### src/rtl/pio_output_arbiter.sv
// pio_output_arbiter: round-robin arbiter for two requesters writing four PIO output banks.
// A per-target hold window keeps the non-owner from overwriting a fresh value.
module pio_output_arbiter #(
    parameter int HOLD_CYCLES = 1000,
    parameter int DATA_W      = 32
) (
    input  logic              clk_clk,
    input  logic              reset_reset_n,
    input  logic              r0_req,
    input  logic [1:0]        r0_sel,
    input  logic [DATA_W-1:0] r0_data,
    output logic              r0_ack,
    input  logic              r1_req,
    input  logic [1:0]        r1_sel,
    input  logic [DATA_W-1:0] r1_data,
    output logic              r1_ack,
    output logic [DATA_W-1:0] hexport_out,
    output logic [DATA_W-1:0] hexport_2_out,
    output logic [DATA_W-1:0] leds_red_out,
    output logic [DATA_W-1:0] leds_green_out,
    output logic [3:0]        owner
);
    localparam int CW = HOLD_CYCLES > 0 ? $clog2(HOLD_CYCLES + 1) : 1;
    localparam logic [CW-1:0] HOLD = CW'(HOLD_CYCLES);

    logic [DATA_W-1:0] out_q [4];
    logic [DATA_W-1:0] out_d [4];
    logic [CW-1:0]     hold_q [4];
    logic [CW-1:0]     hold_d [4];
    logic [3:0]        owner_q, owner_d;
    logic              rr_q, rr_d, ack0_q, ack0_d, ack1_q, ack1_d;
    logic              e0, e1, g0, g1, gnt;
    logic [1:0]        gsel;
    logic [DATA_W-1:0] gdata;

    always_comb begin
        e0      = r0_req && !ack0_q && (hold_q[r0_sel] == '0 || !owner_q[r0_sel]);
        e1      = r1_req && !ack1_q && (hold_q[r1_sel] == '0 || owner_q[r1_sel]);
        g0      = e0 && (!e1 || !rr_q);
        g1      = e1 && !g0;
        gnt     = g0 || g1;
        gsel    = g0 ? r0_sel : r1_sel;
        gdata   = g0 ? r0_data : r1_data;
        // pointer moves to whichever requester lost this grant
        rr_d    = gnt ? g0 : rr_q;
        ack0_d  = g0;
        ack1_d  = g1;
        owner_d = owner_q;
        for (int t = 0; t < 4; t++) begin
            hold_d[t] = hold_q[t] != '0 ? hold_q[t] - 1'b1 : '0;
            out_d[t]  = out_q[t];
            if (gnt && gsel == 2'(t)) begin
                hold_d[t]  = HOLD;
                out_d[t]   = gdata;
                owner_d[t] = g1;
            end
        end
    end

    always_ff @(posedge clk_clk or negedge reset_reset_n) begin
        if (!reset_reset_n) begin
            for (int t = 0; t < 4; t++) begin
                out_q[t]  <= '0;
                hold_q[t] <= '0;
            end
            owner_q <= '0;
            rr_q    <= 1'b0;
            ack0_q  <= 1'b0;
            ack1_q  <= 1'b0;
        end else begin
            for (int t = 0; t < 4; t++) begin
                out_q[t]  <= out_d[t];
                hold_q[t] <= hold_d[t];
            end
            owner_q <= owner_d;
            rr_q    <= rr_d;
            ack0_q  <= ack0_d;
            ack1_q  <= ack1_d;
        end
    end

    assign hexport_out    = out_q[0];
    assign hexport_2_out  = out_q[1];
    assign leds_red_out   = out_q[2];
    assign leds_green_out = out_q[3];
    assign owner          = owner_q;
    assign r0_ack         = ack0_q;
    assign r1_ack         = ack1_q;
endmodule
### config.mk
export PLATFORM = asap7
export DESIGN_NAME = pio_output_arbiter
export DESIGN_NICKNAME = d
export VERILOG_FILES = /design/src/rtl/pio_output_arbiter.sv
export SDC_FILE = /design/constraint.sdc
export NUM_CORES = 1
export LEC_CHECK = 0
export ABC_AREA = 0
export BUFFER_PORTS_ARGS = -buffer_cell BUFx2_ASAP7_75t_R
export CAP_MARGIN = 20
export CORE_ASPECT_RATIO = 1.4
export CORE_MARGIN = 1
export CORE_UTILIZATION = 55
export CORNER = TC
export CTS_BUF_LIST = BUFx16f_ASAP7_75t_R
export CTS_CLUSTER_DIAMETER = 5
export CTS_CLUSTER_SIZE = 30
export DETAILED_ROUTE_END_ITERATION = 12
export PLACE_DENSITY = 0.81
export RECOVER_POWER = 100
export SLEW_MARGIN = 20
export SYNTH_ARGS = -nofsm -noshare
export SYNTH_HDL_FRONTEND = slang
export SYNTH_SLANG_ARGS = --single-unit
### constraint.sdc
# times in ps, capacitances in fF
create_clock -name clk_clk -period 420 [get_ports clk_clk]
set_input_delay 84 -clock clk_clk [delete_from_list [all_inputs] [get_ports clk_clk]]
set_output_delay 84 -clock clk_clk [all_outputs]
set_load 1 [all_outputs]
### asap7_excerpts/config.mk
# Some lines of asap7/config.mk
# A value set with ?= is a default, which the design's own settings replace.
export DONT_USE_CELLS          = *x1p*_ASAP7* *xp*_ASAP7*
export DONT_USE_CELLS          += SDF* ICG*
export IO_PLACER_H             ?= M4
export IO_PLACER_V             ?= M5
export MIN_ROUTING_LAYER       ?= M2
export MIN_CLK_ROUTING_LAYER   ?= M4
export MAX_ROUTING_LAYER       ?= M7
### asap7_excerpts/tech.lef
# Some lines of asap7/lef/asap7_tech_1x_201209.lef
LAYER M1
  TYPE ROUTING ;
  DIRECTION VERTICAL ;
  PITCH 0.036 ;
  WIDTH 0.018 ;
END M1
LAYER M2
  TYPE ROUTING ;
  DIRECTION HORIZONTAL ;
  WIDTH 0.018 ;
  PITCH 0.045 0.036 ;
END M2
LAYER M3
  TYPE ROUTING ;
  DIRECTION VERTICAL ;
  PITCH 0.036 ;
  WIDTH 0.018 ;
END M3
LAYER M4
  TYPE ROUTING ;
  DIRECTION HORIZONTAL ;
  PITCH 0.048 ;
  WIDTH 0.024 ;
END M4
LAYER M5
  TYPE ROUTING ;
  DIRECTION VERTICAL ;
  PITCH 0.048 ;
  WIDTH 0.024 ;
END M5
LAYER M6
  TYPE ROUTING ;
  DIRECTION HORIZONTAL ;
  PITCH 0.064 ;
  WIDTH 0.032 ;
END M6
LAYER M7
  TYPE ROUTING ;
  DIRECTION VERTICAL ;
  PITCH 0.064 ;
  WIDTH 0.032 ;
  TYPE ROUTING ;
  DIRECTION VERTICAL ;
END M7
# Some lines of asap7/lef/asap7sc7p5t_28_R_1x_220121a.lef
SITE asap7sc7p5t
  CLASS CORE ;
  SIZE 0.054 BY 0.270 ;
END asap7sc7p5t
### asap7_excerpts/setRC.tcl
# Some lines of asap7/setRC.tcl
# kohm/um and fF/um, for estimates until the routed wires are extracted.
set_layer_rc -layer M2 -resistance 4.62311E-02 -capacitance 1.84542E-01
set_layer_rc -layer M3 -resistance 3.63251E-02 -capacitance 1.53955E-01
set_layer_rc -layer M4 -resistance 2.03083E-02 -capacitance 1.89434E-01
set_layer_rc -layer M5 -resistance 1.93005E-02 -capacitance 1.71593E-01
set_layer_rc -layer M6 -resistance 1.18619E-02 -capacitance 1.76146E-01
set_layer_rc -layer M7 -resistance 1.25311E-02 -capacitance 1.47030E-01
set_wire_rc -signal -resistance 3.23151E-02 -capacitance 1.73323E-01
set_wire_rc -clock -resistance 5.13971E-02 -capacitance 1.44549E-01
### asap7_excerpts/cells.lib
/* Excerpt of the cell library that the flow read, with its values unchanged. It holds, for a
   selection of cell families, the type with the most total area after synthesis of the first run.
   It also covers part of the worst setup path after layout of the first run. Some of that path's
   arcs have their delay table, in full. Of an arc's conditions, only those that set its delay on
   the path are kept. The other tables are samples, cut to their first index points. All files have
   the units and conditions of the first. Other cells, attributes and tables are omitted. */
/* asap7/lib/NLDM/asap7sc7p5t_AO_RVT_TT_nldm_211120.lib.gz */
library (asap7sc7p5t_AO_RVT_TT_nldm_211120) {
  delay_model : table_lookup;
  capacitive_load_unit (1,ff);
  leakage_power_unit : "1pW";
  time_unit : "1ps";
  voltage_unit : "1V";
  nom_temperature : 25;
  nom_voltage : 0.7;
  operating_conditions (PVT_0P7V_25C) {
    process : 1;
    temperature : 25;
    voltage : 0.7;
  }
  lu_table_template (delay_template_7x7_x1) {
    variable_1 : input_net_transition;
    variable_2 : total_output_net_capacitance;
  }
  cell (AO32x2_ASAP7_75t_R) {
    area : 0.13122;
    pin (Y) {
      direction : output;
      function : "(A1 * A2 * A3) + (B1 * B2)";
      timing () {
        related_pin : "A3";
        timing_sense : positive_unate;
        timing_type : combinational;
        when : "(A1 * A2 * B1 * !B2)";
        cell_rise (delay_template_7x7_x1) {
          index_1 ("5, 10, 20, 40, 80, 160, 320");
          index_2 ("1.44, 2.88, 5.76, 11.52, 23.04, 46.08, 92.16");
          values ( \
            "28.1417, 32.4184, 39.4893, 51.8579, 75.12, 120.863, 212.012", \
            "29.1714, 33.4461, 40.5159, 52.8891, 76.1493, 121.893, 213.038", \
            "30.9717, 35.2432, 42.3094, 54.6789, 77.9478, 123.69, 214.844", \
            "34.2543, 38.5337, 45.6352, 58.0358, 81.3065, 127.038, 218.188", \
            "39.4313, 43.8437, 51.0484, 63.6262, 86.9167, 132.711, 223.831", \
            "46.9508, 51.5588, 58.885, 71.6274, 95.0682, 140.989, 232.123", \
            "56.5892, 61.6234, 69.4344, 82.4195, 105.981, 151.919, 243.501" \
          );
        }
      }
    }
    pin (A1) {
      direction : input;
      capacitance : 0.508399;
    }
    pin (A2) {
      direction : input;
      capacitance : 0.416656;
    }
    pin (A3) {
      direction : input;
      capacitance : 0.463995;
    }
    pin (B1) {
      direction : input;
      capacitance : 0.444464;
    }
    pin (B2) {
      direction : input;
      capacitance : 0.401344;
    }
  }
  cell (AOI22x1_ASAP7_75t_R) {
    area : 0.1458;
    leakage_power () {
      value : 176.342;
    }
    pin (Y) {
      direction : output;
      function : "(!A1 * !B1) + (!A1 * !B2) + (!A2 * !B1) + (!A2 * !B2)";
    }
    pin (A1) {
      direction : input;
      capacitance : 1.07125;
    }
    pin (A2) {
      direction : input;
      capacitance : 1.20547;
    }
    pin (B1) {
      direction : input;
      capacitance : 0.977455;
    }
    pin (B2) {
      direction : input;
      capacitance : 1.12135;
    }
  }
}
/* asap7/lib/NLDM/asap7sc7p5t_INVBUF_RVT_TT_nldm_220122.lib.gz */
library (asap7sc7p5t_INVBUF_RVT_TT_nldm_211120) {
  lu_table_template (delay_template_7x7_x1) {
    variable_1 : input_net_transition;
    variable_2 : total_output_net_capacitance;
  }
  cell (BUFx10_ASAP7_75t_R) {
    area : 0.20412;
    pin (Y) {
      direction : output;
      function : "A";
      timing () {
        related_pin : "A";
        timing_sense : positive_unate;
        timing_type : combinational;
        cell_fall (delay_template_7x7_x1) {
          index_1 ("5, 10, 20, 40, 80, 160, 320");
          index_2 ("5.76, 11.52, 23.04, 46.08, 92.16, 184.32, 368.64");
          values ( \
            "21.6777, 24.6511, 29.5356, 38.0035, 53.8344, 84.8502, 146.617", \
            "23.5471, 26.4885, 31.3623, 39.8417, 55.6574, 86.6947, 148.462", \
            "27.1776, 30.1376, 35.0221, 43.5095, 59.3371, 90.3602, 152.135", \
            "34.1834, 37.1681, 42.0433, 50.4936, 66.3514, 97.2964, 159.043", \
            "44.8089, 48.0645, 53.2207, 61.8474, 77.7196, 108.656, 170.195", \
            "59.4761, 63.0703, 68.6556, 77.7016, 93.6286, 124.613, 186.242", \
            "79.2877, 83.3689, 89.6327, 99.3516, 115.726, 146.59, 208.137" \
          );
        }
      }
    }
    pin (A) {
      direction : input;
      capacitance : 1.20694;
    }
  }
}
/* asap7/lib/NLDM/asap7sc7p5t_OA_RVT_TT_nldm_211120.lib.gz */
library (asap7sc7p5t_OA_RVT_TT_nldm_211120) {
  cell (OAI22x1_ASAP7_75t_R) {
    area : 0.1458;
    leakage_power () {
      value : 175.944;
    }
    pin (Y) {
      direction : output;
      function : "(!A1 * !A2) + (!B1 * !B2)";
    }
    pin (A1) {
      direction : input;
      capacitance : 1.07027;
    }
    pin (A2) {
      direction : input;
      capacitance : 1.2082;
    }
    pin (B1) {
      direction : input;
      capacitance : 0.978748;
    }
    pin (B2) {
      direction : input;
      capacitance : 1.12179;
    }
  }
}
/* asap7/lib/NLDM/asap7sc7p5t_SEQ_RVT_TT_nldm_220123.lib */
library (asap7sc7p5t_SEQ_RVT_TT_nldm_220123) {
  power_lut_template (passive_power_template_7x1) {
    variable_1 : input_transition_time;
  }
  cell (DFFASRHQNx1_ASAP7_75t_R) {
    area : 0.37908;
    leakage_power () {
      value : 288.555;
    }
    pin (QN) {
      direction : output;
      function : "IQN";
    }
    pin (CLK) {
      direction : input;
      capacitance : 0.462899;
      internal_power () {
        when : "(!D * !RESETN * !SETN * !QN)";
        rise_power (passive_power_template_7x1) {
          index_1 ("5, 10");
          values ( \
            "0.267014, 0.264108" \
          );
        }
      }
    }
    pin (D) {
      direction : input;
      capacitance : 0.561679;
    }
    pin (RESETN) {
      direction : input;
      capacitance : 0.73979;
    }
    pin (SETN) {
      direction : input;
      capacitance : 1.07945;
    }
    ff (IQN,IQNN) {
      clear : "!SETN";
      clocked_on : "CLK";
      next_state : "!D";
      preset : "!RESETN";
    }
  }
}
/* asap7/lib/NLDM/asap7sc7p5t_SIMPLE_RVT_TT_nldm_211120.lib.gz */
library (asap7sc7p5t_SIMPLE_RVT_TT_nldm_211120) {
  lu_table_template (delay_template_7x7_x1) {
    variable_1 : input_net_transition;
    variable_2 : total_output_net_capacitance;
  }
  cell (AND3x1_ASAP7_75t_R) {
    area : 0.08748;
    pin (Y) {
      direction : output;
      function : "(A * B * C)";
      timing () {
        related_pin : "A";
        timing_sense : positive_unate;
        timing_type : combinational;
        cell_rise (delay_template_7x7_x1) {
          index_1 ("5, 10, 20, 40, 80, 160, 320");
          index_2 ("0.72, 1.44, 2.88, 5.76, 11.52, 23.04, 46.08");
          values ( \
            "21.9032, 25.6856, 32.1542, 43.9193, 66.7778, 112.209, 202.934", \
            "23.199, 27.0287, 33.423, 45.264, 68.1175, 113.545, 204.27", \
            "26.0651, 29.7847, 36.242, 48.0587, 70.9473, 116.391, 207.117", \
            "30.938, 34.7693, 41.3084, 53.1461, 75.9972, 121.454, 212.187", \
            "37.527, 41.366, 47.9587, 60.032, 83.1851, 128.678, 219.423", \
            "46.8281, 50.8046, 57.4809, 69.4922, 92.6312, 138.593, 229.408", \
            "59.5596, 63.9331, 70.9588, 83.0421, 106.127, 151.84, 243.007" \
          );
        }
      }
    }
    pin (A) {
      direction : input;
      capacitance : 0.589755;
    }
    pin (B) {
      direction : input;
      capacitance : 0.553015;
    }
    pin (C) {
      direction : input;
      capacitance : 0.55229;
    }
  }
}
---- Yosys cells after proc, flatten, opt, wreduce, memory -nomap -nowiden ----
Index checks and enable logic that the tools add are counted.
cells by class
  magnitude comparators ................... 4
  equality and inequality tests ........... 3
  muxes and demuxes ....................... 20
  reductions and logical operators ........ 27
  add/subtract/negate cells ............... 4
  bitwise gates (word level) .............. 2
operator list
  kind                                                                    count
  10-bit two-way mux                                                      12
  10-bit binary-select mux with 2-bit select                              2
  10-bit nonzero test                                                     4
  10-bit by 1-bit subtractor with 10-bit output (second input constant)   4
  32-bit two-way mux                                                      1
  10-bit zero test                                                        2
  1-bit logical AND                                                       10
  3-bit greater-or-equal comparator (second input constant)               2
  1-bit zero test                                                         6
  2-bit by 3-bit < comparator with 1-bit output (second input constant)   2
  2-bit NOT with 3-bit output                                             2
  1-bit binary-select mux with 2-bit select                               2
  2-bit equality test (second input constant)                             2
  1-bit logical OR                                                        4
  2-bit by 1-bit equality test with 1-bit output (second input constant)  1
  2-bit zero test                                                         1
  1-bit two-way mux                                                       2
  2-bit two-way mux                                                       1
storage, ports and cells
  bits of input ports ..................... 72
  logic and storage cells ................. 75
  output and inout port bits .............. 134
  flip-flop bits (word level) ............. 175

---- Longest topological paths before layout ----
Gate-level depths: netlist of the first run.
  depth after elaboration ................. 15
  gate-level depth with buffers ........... 11
  gate-level depth less buffers ........... 7

---- Worst setup path after synthesis of the first run ----
OpenSTA, ideal clock, no wires.
  path kind ............................... reg2reg
  start point ............................. register hold_q[30] (netlist bit)
  end point ............................... register out_q (netlist bit hexport_out[10])
  period minus slack after synthesis ...... 392.3 ps
  cell stages (with the launch flop) ...... 12
  required time ........................... 391.5 ps
  slack ................................... 27.7 ps
  setup time .............................. 28.5 ps
  arrival ................................. 363.8 ps
  path buffers ............................ 4
  path through ............................ DFFASRHQNx1 AND5x2 NAND3x2 BUFx4f AOI221x1 NAND3x1 AO32x1 BUFx6f NAND3x1 BUFx6f BUFx12f AOI22x1
on the way
  word-level cells in the longest chain between the ends .. 13
  elaborated cells on any way between the ends .. 22
  classes of those cells .................. mux: 8; reduce/logical: 14
RTL lines
  element                                                 line  source
  from (decl)                                             28    logic [CW-1:0] hold_q [4];
  from (signal, indexed assignment)                       73    hold_q[t] <= hold_d[t];
  10-bit binary-select mux with 2-bit select              38    e1 = r1_req && !ack1_q && (hold_q[r1_sel] == '0 || owner_q[r1_sel]);
  10-bit two-way mux (implied by the code) (2 in series)  38
  10-bit zero test                                        38
  1-bit logical OR                                        38
  1-bit logical AND                                       38
  1-bit zero test                                         39    g0 = e0 && (!e1 || !rr_q);
  1-bit logical OR                                        39
  1-bit logical AND                                       39
  1-bit zero test                                         40    g1 = e1 && !g0;
  1-bit logical AND                                       40
  1-bit logical OR                                        41    gnt = g0 || g1;
  1-bit logical AND                                       52    if (gnt && gsel == 2'(t)) begin
  to (signal, indexed assignment)                         72    out_q[t] <= out_d[t];
  to (decl)                                               26    logic [DATA_W-1:0] out_q [4];
Parallel ways exist; a longest one is shown, timed or not. The select of a mux whose other input is x is not followed.
A chain may end at the register's enable or synchronous reset.

---- Worst setup path in the final report of the first run ----
  start point ............................. register hold_q[2] (netlist bit)
  end point ............................... register out_q (netlist bit hexport_2_out[16])
on the way
  word-level cells in the longest chain between the ends .. 13
  elaborated cells on any way between the ends .. 22
  classes of those cells .................. eq/ne: 1; mux: 8; reduce/logical: 13
RTL lines
  element
  branches (longest 13 deep; another with 10-bit binary-select mux with 2-bit select)
Several ways; the timed one is not identified. The select of a mux whose other input is x is not followed.

---- The excerpt's cells in the synthesized netlist of the first run ----
cells by type
  cell                           count  area of all instances (sq um)
  DFFASRHQNx1                    175    66.339
  AOI22x1                        131    19.100
  OAI22x1                        64     9.331
  AND3x1                         42     3.674
  types not in the excerpt (27)  314    26.288
  all cells                      726    124.732

---- Worst setup path after layout of the first run, arc by arc ----
With extracted wires. A load is pins plus wire; the timer also models wire resistance, so a delay can differ from the table's value at that load.
start of the path
  path kind ............................... reg2reg
  clock arrival at the launching flip-flop .. 60.9 ps
arc by arc
  cell         pins       transitions   wire delay to the input (ps)  input transition (ps)  output load (fF)  arc delay (ps)
  DFFASRHQNx1  CLK -> QN  rise -> rise  0.0                           14.2                   3.30              70.0
  AND5x2       C -> Y     rise -> rise  0.5                           43.8                   6.27              56.4
  NAND3x2      B -> Y     rise -> fall  1.0                           38.5                   7.12              24.2
  AOI21x1      A1 -> Y    fall -> rise  1.1                           39.1                   4.83              34.5
  AND3x1       A -> Y     rise -> rise  0.4                           50.8                   3.21              44.3
  AO32x2       A3 -> Y    rise -> rise  0.3                           35.2                   6.17              45.4
  OAI21x1      B -> Y     rise -> fall  0.9                           36.5                   1.26              17.8
  BUFx10       A -> Y     fall -> fall  0.1                           19.3                   51.25             36.4
  AOI22x1      A2 -> Y    fall -> rise  23.7                          85.6                   0.72              27.3
at the end point
  arrival ................................. 445.3 ps
  required time ........................... 454.6 ps
  slack ................................... 9.3 ps

==> results of run 1 <==
==> cell families after synthesis <==
logic type	Yosys count
simple gates	93
compound gates	250
flops	175
buf+inv	191
xor+xnor	16
other cells	1
==> where the power goes <==
| group | leakage, nW | internal [mW] | switching, mW |
|---|---|---|---|
| Sequential | 33.2 | 0.833 | 0.182 |
| Clock | 10.3 | 0.295 | 0.221 |
| Combinational | 62.9 | 0.456 | 0.494 |
| Total | 106 | 1.58 | 0.898 |
==> per-stage QoR <==
step | cells | util, % | cell area [um2]
global placement | 1218 | 67.3 | 150
detailed placement | 1218 | 67.3 | 150
global route | 1255 | 70.8 | 158
finish | 1255 | 70.8 | 158
CTS | 1250 | 70.7 | 157
floorplan | 900 | - | 132
==> sequential cells by signal (all words and copies together), names as in the netlist <==
name            cells
r1_ack              1
leds_green_out     32
owner               4
hexport_2_out      32
hold_q             40
leds_red_out       32
r0_ack              1
hexport_out        32
rr_q                1
==> per-layer routing <==
layer	track usage, %	vias up	wire [um]
M1	-	3136	-
M2	26.0	5060	873
M3	25.3	760	1480
M4	3.27	148	344
M5	3.54	0	138
M6	0	0	0
M7	0	-	0
==> repair_timing <==
item                       in CTS  in global routing
setup endpoints to repair       0                 33
hold buffers                    0                  0
setup buffers                   0                  5
==> worst max-delay path, stage by stage, from the launching register on <==
cell	delay, ps
DFFASRHQNx1	70
AND5x2	56
NAND3x2	24
AOI21x1	35
AND3x1	44
AO32x2	45
OAI21x1	18
BUFx10	36
AOI22x1	27
==> cell usage after synthesis (2+ instances only) <==
master / n
DFFASRHQNx1: 175
INVx1: 142
AOI22x1: 131
OAI22x1: 64
AND3x1: 42
BUFx3: 18
AO21x1: 17
BUFx2: 16
XNOR2x2: 16
AOI21x1: 13
AND2x2: 9
NAND2x1: 8
OA211x2: 8
BUFx6f: 7
NOR2x1: 7
OR3x1: 7
AND4x1: 5
OA21x2: 5
AO32x1: 4
BUFx12f: 4
BUFx4f: 4
NAND3x1: 4
NAND3x2: 4
OAI21x1: 3
OR2x2: 3
AND4x2: 2
AND5x2: 2
AO22x1: 2
AOI221x1: 2
==> worst max-delay path by stage <==
stage                        end  cells past startpoint        from
6_report       hexport_2_out[16]                      8   hold_q[2]
5_1_grt               hold_q[17]                      9   hold_q[2]
4_1_cts               hold_q[24]                      8  hold_q[33]
3_5_place_dp          hold_q[24]                      9   r1_sel[0]
3_3_place_gp          hold_q[22]                      9   r1_sel[0]
2_1_floorplan    hexport_out[10]                     11  hold_q[30]
==> layout make-up <==
type / instances / share of cell area, %
multi-input combinational: 359 / 29.8
tie: 175 / 4.85
sequential: 175 / 42.1
clock buffer: 17 / 3.46
tap: 130 / 2.40
clock inverter: 15 / 1.26
inverter: 142 / 3.94
timing repair buffer: 242 / 12.3
==> flow_summary.yaml, run 1 <==
outcome:
  status: "finished, violations left"
  violations: "max-capacitance violations, max-slew violations"
power:
  p_per_area_nw_per_um2: 15700
  power_mw: 2.48
  peakVddDrop_mv: 5.05
  p_leak_nw: 106
sta:
  maxSlewHeadroom_pct: -50.6
  fin_crit_ps: 411
  finClkSkew_ps: 7.18
  fin_crit_sh_pct: 97.8
  hold_slack_ps: 40.6
  rsz0062_at_grt: "false"
  timing.fmax_ghz: 2.44
  drv_slew: 107
  worst_pin_slew_ps: 482
  fin_tns_setup_ps: 0
  finalHoldViolations: 0
  finalSetupViolCount: 0
  fin_ws_ps: 9.33
yosys:
  synthXorXnorAreaFrac_pct: 2.06
  synth.avg_cell_area_um2: 0.172
  synth_top_cell_by_area: "DFFASRHQNx1"
  synth_area_um2: 125
  synthArstFlopShare_pct: 100
  synth_fa_ha_area_share_pct: 0
  ys_types: 31
  synth-simple-area-share_pct: 7.84
  synth_compound_area_share_pct: 27.7
  ys_seq_area_share_pct: 53.2
  synthCells: 726
  ys.flop_type: "DFFASRHQNx1"
  synth_warnings: 1
  ys_ff_latch: 175
  yosysTopAreaCellShare_pct: 53.2
  netlist_top_cells_area: "DFFASRHQNx1 53%, AOI22x1 15%, OAI22x1 7.5%"
  synth_comb_area_leader: "compound AO/OA/AOI/OAI gates"
grt:
  grt_max_degree: 107
  grt_pass1_wl_mm: 4.37
  grt_overflow: 0
  track_usage_pct: 11.9
  grt_pass1_vias: 8530
clock_network:
  cts_buffer_depth: 2
  cts_tree: "done"
  h-tree-depth: 4
  clock_latency_ps: 61
  clkSlewWorstSetupHoldPaths_ps: 14
  clock-root-buffer: "BUFx16f"
  clock-sinks: 175
  cts_resized: 0
  cts_buffers: 17
drt:
  drt-total-wl_mm: 2.84
  dr.pass1.iters: 4
  drc: 0
  vias_per_cell: 7.25
  wl_per_cell_um: 2.26
  final_antenna_net_count: 0
  num_vias: 9104
  drt_iter0_markers: 262
critical_path:
  crit_arrival_ps: 445
  rrSetupSlack_ps: 9
  r2r_end: "hexport_2_out[16]"
  worstSetupEndpointType: "flip-flop"
  rr_worst_depth: 8
  cp.required_ps: 455
  crit_type: "flip-flop to flip-flop"
  r2r-start: "hold_q[2]"
  cp_max_fo: 38
  crit_path_start_kind: "flip-flop"
cells_and_area:
  nets: 1184
  ff_latch_area_um2: 66.3
  fillCellCount: 1094
  diodes: 0
  mostFrequentLayoutCells: "207 x BUFx2, 175 x DFFASRHQNx1, 175 x TIEHIx1"
  area_growth_pct: 26.4
  final_common_cell: "BUFx2"
  drive_above_1_share_pct: 29.1
  multi_input_area_um2: 46.9
placed_design:
  place_congestion: 0.593
  place_ws_ps: 17.9
  hpwlAfterDp_mm: 2.04
  portBuffers: 205
floorplanning:
  fp-row-count: 65
  die_h_um: 19.8
  fp.dieW_um: 14.7
  core_area_um2: 223
  ios: 206
  dieArea_um2: 292
  start_util_pct: 56.0
flow_run:
  cap_violations: 1
worst_hold_path:
  hp-class: "input port to async pin"
(Power assumes the default switching activity.)
==> run 2: changes to the inputs <==
- ABC_AREA: 0 -> 1
- ABC_CLOCK_PERIOD_IN_PS: unset -> 420
- PLACE_DENSITY: 0.81 -> 0.79
==> flow_summary.yaml, run 2 <==
drt:
  final_antenna_net_count: 0
  num_vias: 11600
  drt_iter0_markers: 191
  drc: 0
  drt-total-wl_mm: 3.61
  dr.pass1.iters: 4
  wl_per_cell_um: 2.08
  vias_per_cell: 6.65
cells_and_area:
  largest_reg_flops: 40
  nets: 1647
  diodes: 0
  utilization_pct: 68.7
  final_cells: 1737
  mostFrequentLayoutCells: "217 x OAI21x1, 213 x BUFx2, 203 x INVx1"
  postLayoutCellArea_um2: 202
  top_register: "hold_q"
  final_common_cell: "OAI21x1"
  drive_above_1_share_pct: 26.0
  area_growth_pct: 23.9
power:
  peakVddDrop_mv: 5.37
  p_leak_nw: 137
  p_per_area_nw_per_um2: 13500
floorplanning:
  start_util_pct: 55.4
  dieArea_um2: 370
  fp-row-count: 75
  core_area_um2: 294
  ios: 206
  fp.dieW_um: 16.6
  die_h_um: 22.4
yosys:
  synthTopCellsByCount: "217 x OAI21x1, 202 x INVx1, 187 x NAND2x1"
  ys_seq_area_share_pct: 40.7
  netlist_top_cells_area: "DFFASRHQNx1 41%, OAI21x1 16%, NAND3x1 14%"
  synthCells: 1144
  synth_most_common_cell: "OAI21x1"
  synth_top_cell_by_area: "DFFASRHQNx1"
  synth.avg_cell_area_um2: 0.143
  synth_warnings: 1
  ys_types: 30
  synth_area_um2: 163
  synthArstFlopShare_pct: 100
  ys_ff_latch: 175
  yosysTopAreaCellShare_pct: 40.7
  ys.flop_type: "DFFASRHQNx1"
critical_path:
  worstSetupEndpointType: "flip-flop"
  cp.required_ps: 459
  crit_type: "flip-flop to flip-flop"
  crit_path_start_kind: "flip-flop"
  cp_max_fo: 20
  rr_worst_depth: 14
  crit_arrival_ps: 450
placed_design:
  hpwlAfterDp_mm: 2.69
  place_congestion: 0.576
  portBuffers: 205
  dp.cells: 1678
  post_dp_cell_area_um2: 193
outcome:
  status: "finished, violations left"
  violations: "max-slew violations"
clock_network:
  cts_buffers: 17
  clock-root-buffer: "BUFx16f"
  h-tree-depth: 4
  cts_hold_buffers: 0
  clock_latency_ps: 62
  clock-sinks: 175
  cts_buffer_depth: 2
  cts_tree: "done"
  clkSlewWorstSetupHoldPaths_ps: 13
sta:
  fin_crit_ps: 411
  finalSetupViolCount: 0
  rsz0062_at_grt: "true"
  fin_crit_sh_pct: 97.8
  hold_slack_ps: 64.4
  worst_pin_slew_ps: 408
  timing.fmax_ghz: 2.43
  finClkSkew_ps: 7.66
  finalHoldViolations: 0
  maxSlewHeadroom_pct: -27.5
  fin_tns_setup_ps: 0
  drv_slew: 78
grt:
  grt_overflow: 0
  grt_pass1_vias: 10900
  track_usage_pct: 11.9
  grt_max_degree: 78
  grt_pass1_wl_mm: 5.67
worst_hold_path:
  hp-class: "flip-flop to flip-flop"
  whs_path_depth: 1
flow_run:
  cap_violations: 0
## run 2: worst paths after layout
path	from	endpoint	slack, ps
worst max-delay path	hold_q[17]	hexport_out[7]	9
worst min-delay path	hold_q[9]	hold_q[9]	64
worst max register to register	hold_q[17]	hexport_out[7]	9
worst min register to register	hold_q[9]	hold_q[9]	64
max in group asynchronous	reset_reset_n	leds_green_out[18]	90
min in group asynchronous	reset_reset_n	hold_q[18]	79
## run 2: logic make-up after synthesis
kind of cell           after synthesis  synth area share (%)
AND/OR/NAND/NOR                    410                  29.7
other                                1                0.0268
XOR/XNOR                             8                 0.787
AO/OA/AOI/OAI                      271                  19.0
buffers and inverters              279                  9.84
flip-flops                         175                  40.7
## run 2: timing repair
item / in CTS / in global routing
resized for setup: 4 / 5
gates cloned: 1 / 1
pin swaps: 4 / 8
setup buffers: 4 / 23
endpoints found under the setup margin: 113 / 159
## run 2: cell type report
class                           count  area (um2)
Sequential cell                   175        66.3
Tie cell                          175        7.65
Tap cell                          150        4.37
Clock inverter                     14       0.977
Inverter                          205        9.04
Timing Repair Buffer              312        27.3
Multi-Input combinational cell    689        80.8
Fill cell                        1502        92.2
Clock buffer                       17        5.45
## run 2: routing by layer
metal | vias to the layer above | wire [um] | global-route usage [%] | part of all wire [%]
M1 | 4281 | - | - | -
M7 | - | 0 | 0 | 0
M3 | 712 | 1980 | 26.3 | 55
M4 | 134 | 354 | 3.68 | 9.8
M6 | 0 | 0 | 0 | 0
M2 | 6430 | 1150 | 24.6 | 32
M5 | 0 | 122 | 3.09 | 3.4
## run 2: worst max-delay path: stages (launching register included)
cell,delay (ps)
DFFASRHQNx1,70
NAND2x2,23
NOR2x2,22
NAND3x2,24
NOR3x1,22
OAI21x1,23
INVx1,14
NAND2x1,21
BUFx6f,28
OAI21x1,13
OAI21x1,12
BUFx3,31
BUFx10,33
OAI21x1,16
NAND2x1,15
## run 2: per-stage QoR
stage	worst slack [ps]	power [mW]
after global placement	-4.43	2.16
after floorplan	13.8	1.81
after global routing	-2.47	2.81
after detailed placement	-6.47	2.18
final	9.17	2.72
after CTS	0.000500	2.68
## run 2: report_power, final
part           internal [mW]  leakage [nW]  switching [mW]  total (mW)
Clock                  0.287          9.69           0.208       0.495
Combinational          0.565          97.9           0.780        1.35
Sequential             0.778          29.6          0.0981       0.876
Total                   1.63           137            1.09        2.72
==> run 3: changes to the inputs <==
- MAX_ROUTING_LAYER: unset -> M5
==> flow_summary.yaml, run 3 (synthesis results as in run 2) <==
cells_and_area:
  final_common_cell: "OAI21x1"
  drive_above_1_share_pct: 26.1
  nets: 1647
  top_register: "hold_q"
  largest_reg_flops: 40
  area_growth_pct: 24.9
  mostFrequentLayoutCells: "217 x OAI21x1, 210 x BUFx2, 202 x INVx1"
  final_cells: 1738
  fillCellCount: 1521
  diodes: 0
critical_path:
  r2r_end: "hexport_out[13]"
  crit_chain: "NAND2x2, NOR2x2, NAND2x1, AND2x2, OAI21x1, NAND2x1, NOR3x1, BUFx3, OAI21x1, OAI21x1, BUFx10, NAND3x1, NAND2x1"
  crit_type: "flip-flop to flip-flop"
  cp-endpoint: "hexport_out[13]"
  cp.buffers_inverters: 2
  cp_slowest_cell: "DFFASRHQNx1"
  worstSetupEndpointType: "flip-flop"
  cp_top_family: "simple AND/OR/NAND/NOR gates"
  crit_arrival_ps: 476
  cpPeakStageDelay_ps: 72
  crit_path_start_kind: "flip-flop"
  r2r-start: "hold_q[10]"
  rrSetupSlack_ps: -3
  cp.required_ps: 473
  critical_path_depth: 13
  rr_worst_depth: 13
  critPathLaunch: "hold_q[10]"
  cp_max_fo: 35
sta:
  finalHoldViolations: 0
  maxSlewHeadroom_pct: 25.3
  timing.fmax_ghz: 2.36
  fin_ws_ps: -3.07
  fin_crit_sh_pct: 101
  drv_slew: 0
  rsz0062_at_grt: "true"
  finClkSkew_ps: 11.0
  fin_tns_setup_ps: -12.6
  finalSetupViolCount: 7
  worst_pin_slew_ps: 239
  fin_crit_ps: 423
drt:
  vias_per_cell: 6.64
  drt_iter0_markers: 219
  num_vias: 11500
  drt-total-wl_mm: 3.60
  final_antenna_net_count: 0
  drc: 0
  dr.pass1.iters: 6
  wl_per_cell_um: 2.07
placed_design:
  place_congestion: 0.632
  portBuffers: 205
  dp.cells: 1675
  hpwlAfterDp_mm: 2.65
outcome:
  status: "finished, violations left"
  violations: "negative setup slack"
flow_run:
  cap_violations: 0
grt:
  grt_max_degree: 82
  track_usage_pct: 15.3
  grt_pass1_wl_mm: 5.62
  grt_pass1_vias: 10900
  grt_overflow: 0
clock_network:
  cts_hold_buffers: 0
  clock-root-buffer: "BUFx16f"
  h-tree-depth: 4
  cts_tree: "done"
  clkSlewWorstSetupHoldPaths_ps: 12
  clock-sinks: 175
  cts_buffer_depth: 2
  clock_latency_ps: 65
  cts_buffers: 17
floorplanning:
  fp.dieW_um: 16.6
  core_area_um2: 294
  die_h_um: 22.4
  start_util_pct: 55.4
  ios: 206
  fp-row-count: 75
  dieArea_um2: 370
worst_hold_path:
  hp-class: "input port to async pin"
power:
  p_per_area_nw_per_um2: 13400
  peakVddDrop_mv: 4.64
  p_leak_nw: 141
==> run 3: cell count changes in the layout (fill, tap and decap cells not counted), moves of 2 or more <==
cell and delta:
BUFx3 -4, INVx2 +2, BUFx2 -3, BUFx12f +7
INVx4 -3, BUFx6f -2, INVx3 +3
==> run 3: per-layer routing <==
| metal | wire (um) | track usage [%] | vias to the layer above | share of wire [%] |
|---|---|---|---|---|
| M4 | 323 | 3.49 | 157 | 9.0 |
| M3 | 1970 | 25.9 | 703 | 55 |
| M6 | 0 | - | 0 | 0 |
| M5 | 140 | 3.41 | 0 | 3.9 |
| M2 | 1170 | 24.2 | 6406 | 32 |
| M1 | - | - | 4282 | - |
| M7 | 0 | - | - | 0 |
==> run 3: worst reg2reg max path, stage by stage (launching register included) <==
cell,delay (ps)
DFFASRHQNx1,72
NAND2x2,26
NOR2x2,23
NAND2x1,21
AND2x2,24
OAI21x1,10
NAND2x1,18
NOR3x1,25
BUFx3,28
OAI21x1,14
OAI21x1,26
BUFx10,39
NAND3x1,79
NAND2x1,14
==> run 3: area by class of cell <==
cell class / count / area (um2) / area share, %
flip-flops and latches: 175 / 66.3 / 32.6
well taps: 150 / 4.37 / 2.15
tie cells: 175 / 7.65 / 3.76
clock buffers: 17 / 5.45 / 2.68
repair buffers: 312 / 29.1 / 14.3
multi-input cells: 689 / 80.8 / 39.7
clock inverters: 15 / 0.991 / 0.487
inverters: 205 / 9.05 / 4.44
==> run 3: how the worst min path moves through the flow <==
stage / to / cells after the start
4_1_cts: hold_q[15] / 1
5_1_grt: hold_q[15] / 1
3_5_place_dp: hold_q[39] / 1
6_report: hold_q[15] / 1
2_1_floorplan: hold_q[39] / 1
3_3_place_gp: hold_q[39] / 1
==> run 3: through the flow <==
stage / hold slack, ps / utilization, % / total power [mW] / instance area, um2 / setup slack [ps]
finish: 46.9 / 69.3 / 2.72 / 204 / -3.07
global route: 48.4 / 69.3 / 2.82 / 204 / -2.77
CTS: 46.4 / 68.0 / 2.68 / 200 / 0.640
detailed placement: 64.7 / 65.6 / 2.18 / 193 / -11.6
global placement: 64.7 / 65.6 / 2.16 / 193 / -5.75
floorplan: 61.6 / - / 1.81 / 171 / 13.8
==> run 3: timing repair <==
action	in CTS	in global routing
setup endpoints to repair	103	137
setup buffers	4	24
cloned	0	2
pin swaps	5	39
resized for setup	2	20
==> run 3: power breakdown <==
part | total (mW) | internal (mW) | switching [mW]
clock | 0.495 | 0.287 | 0.208
combinational | 1.35 | 0.573 | 0.780
sequential | 0.877 | 0.778 | 0.0988
total | 2.72 | 1.64 | 1.09
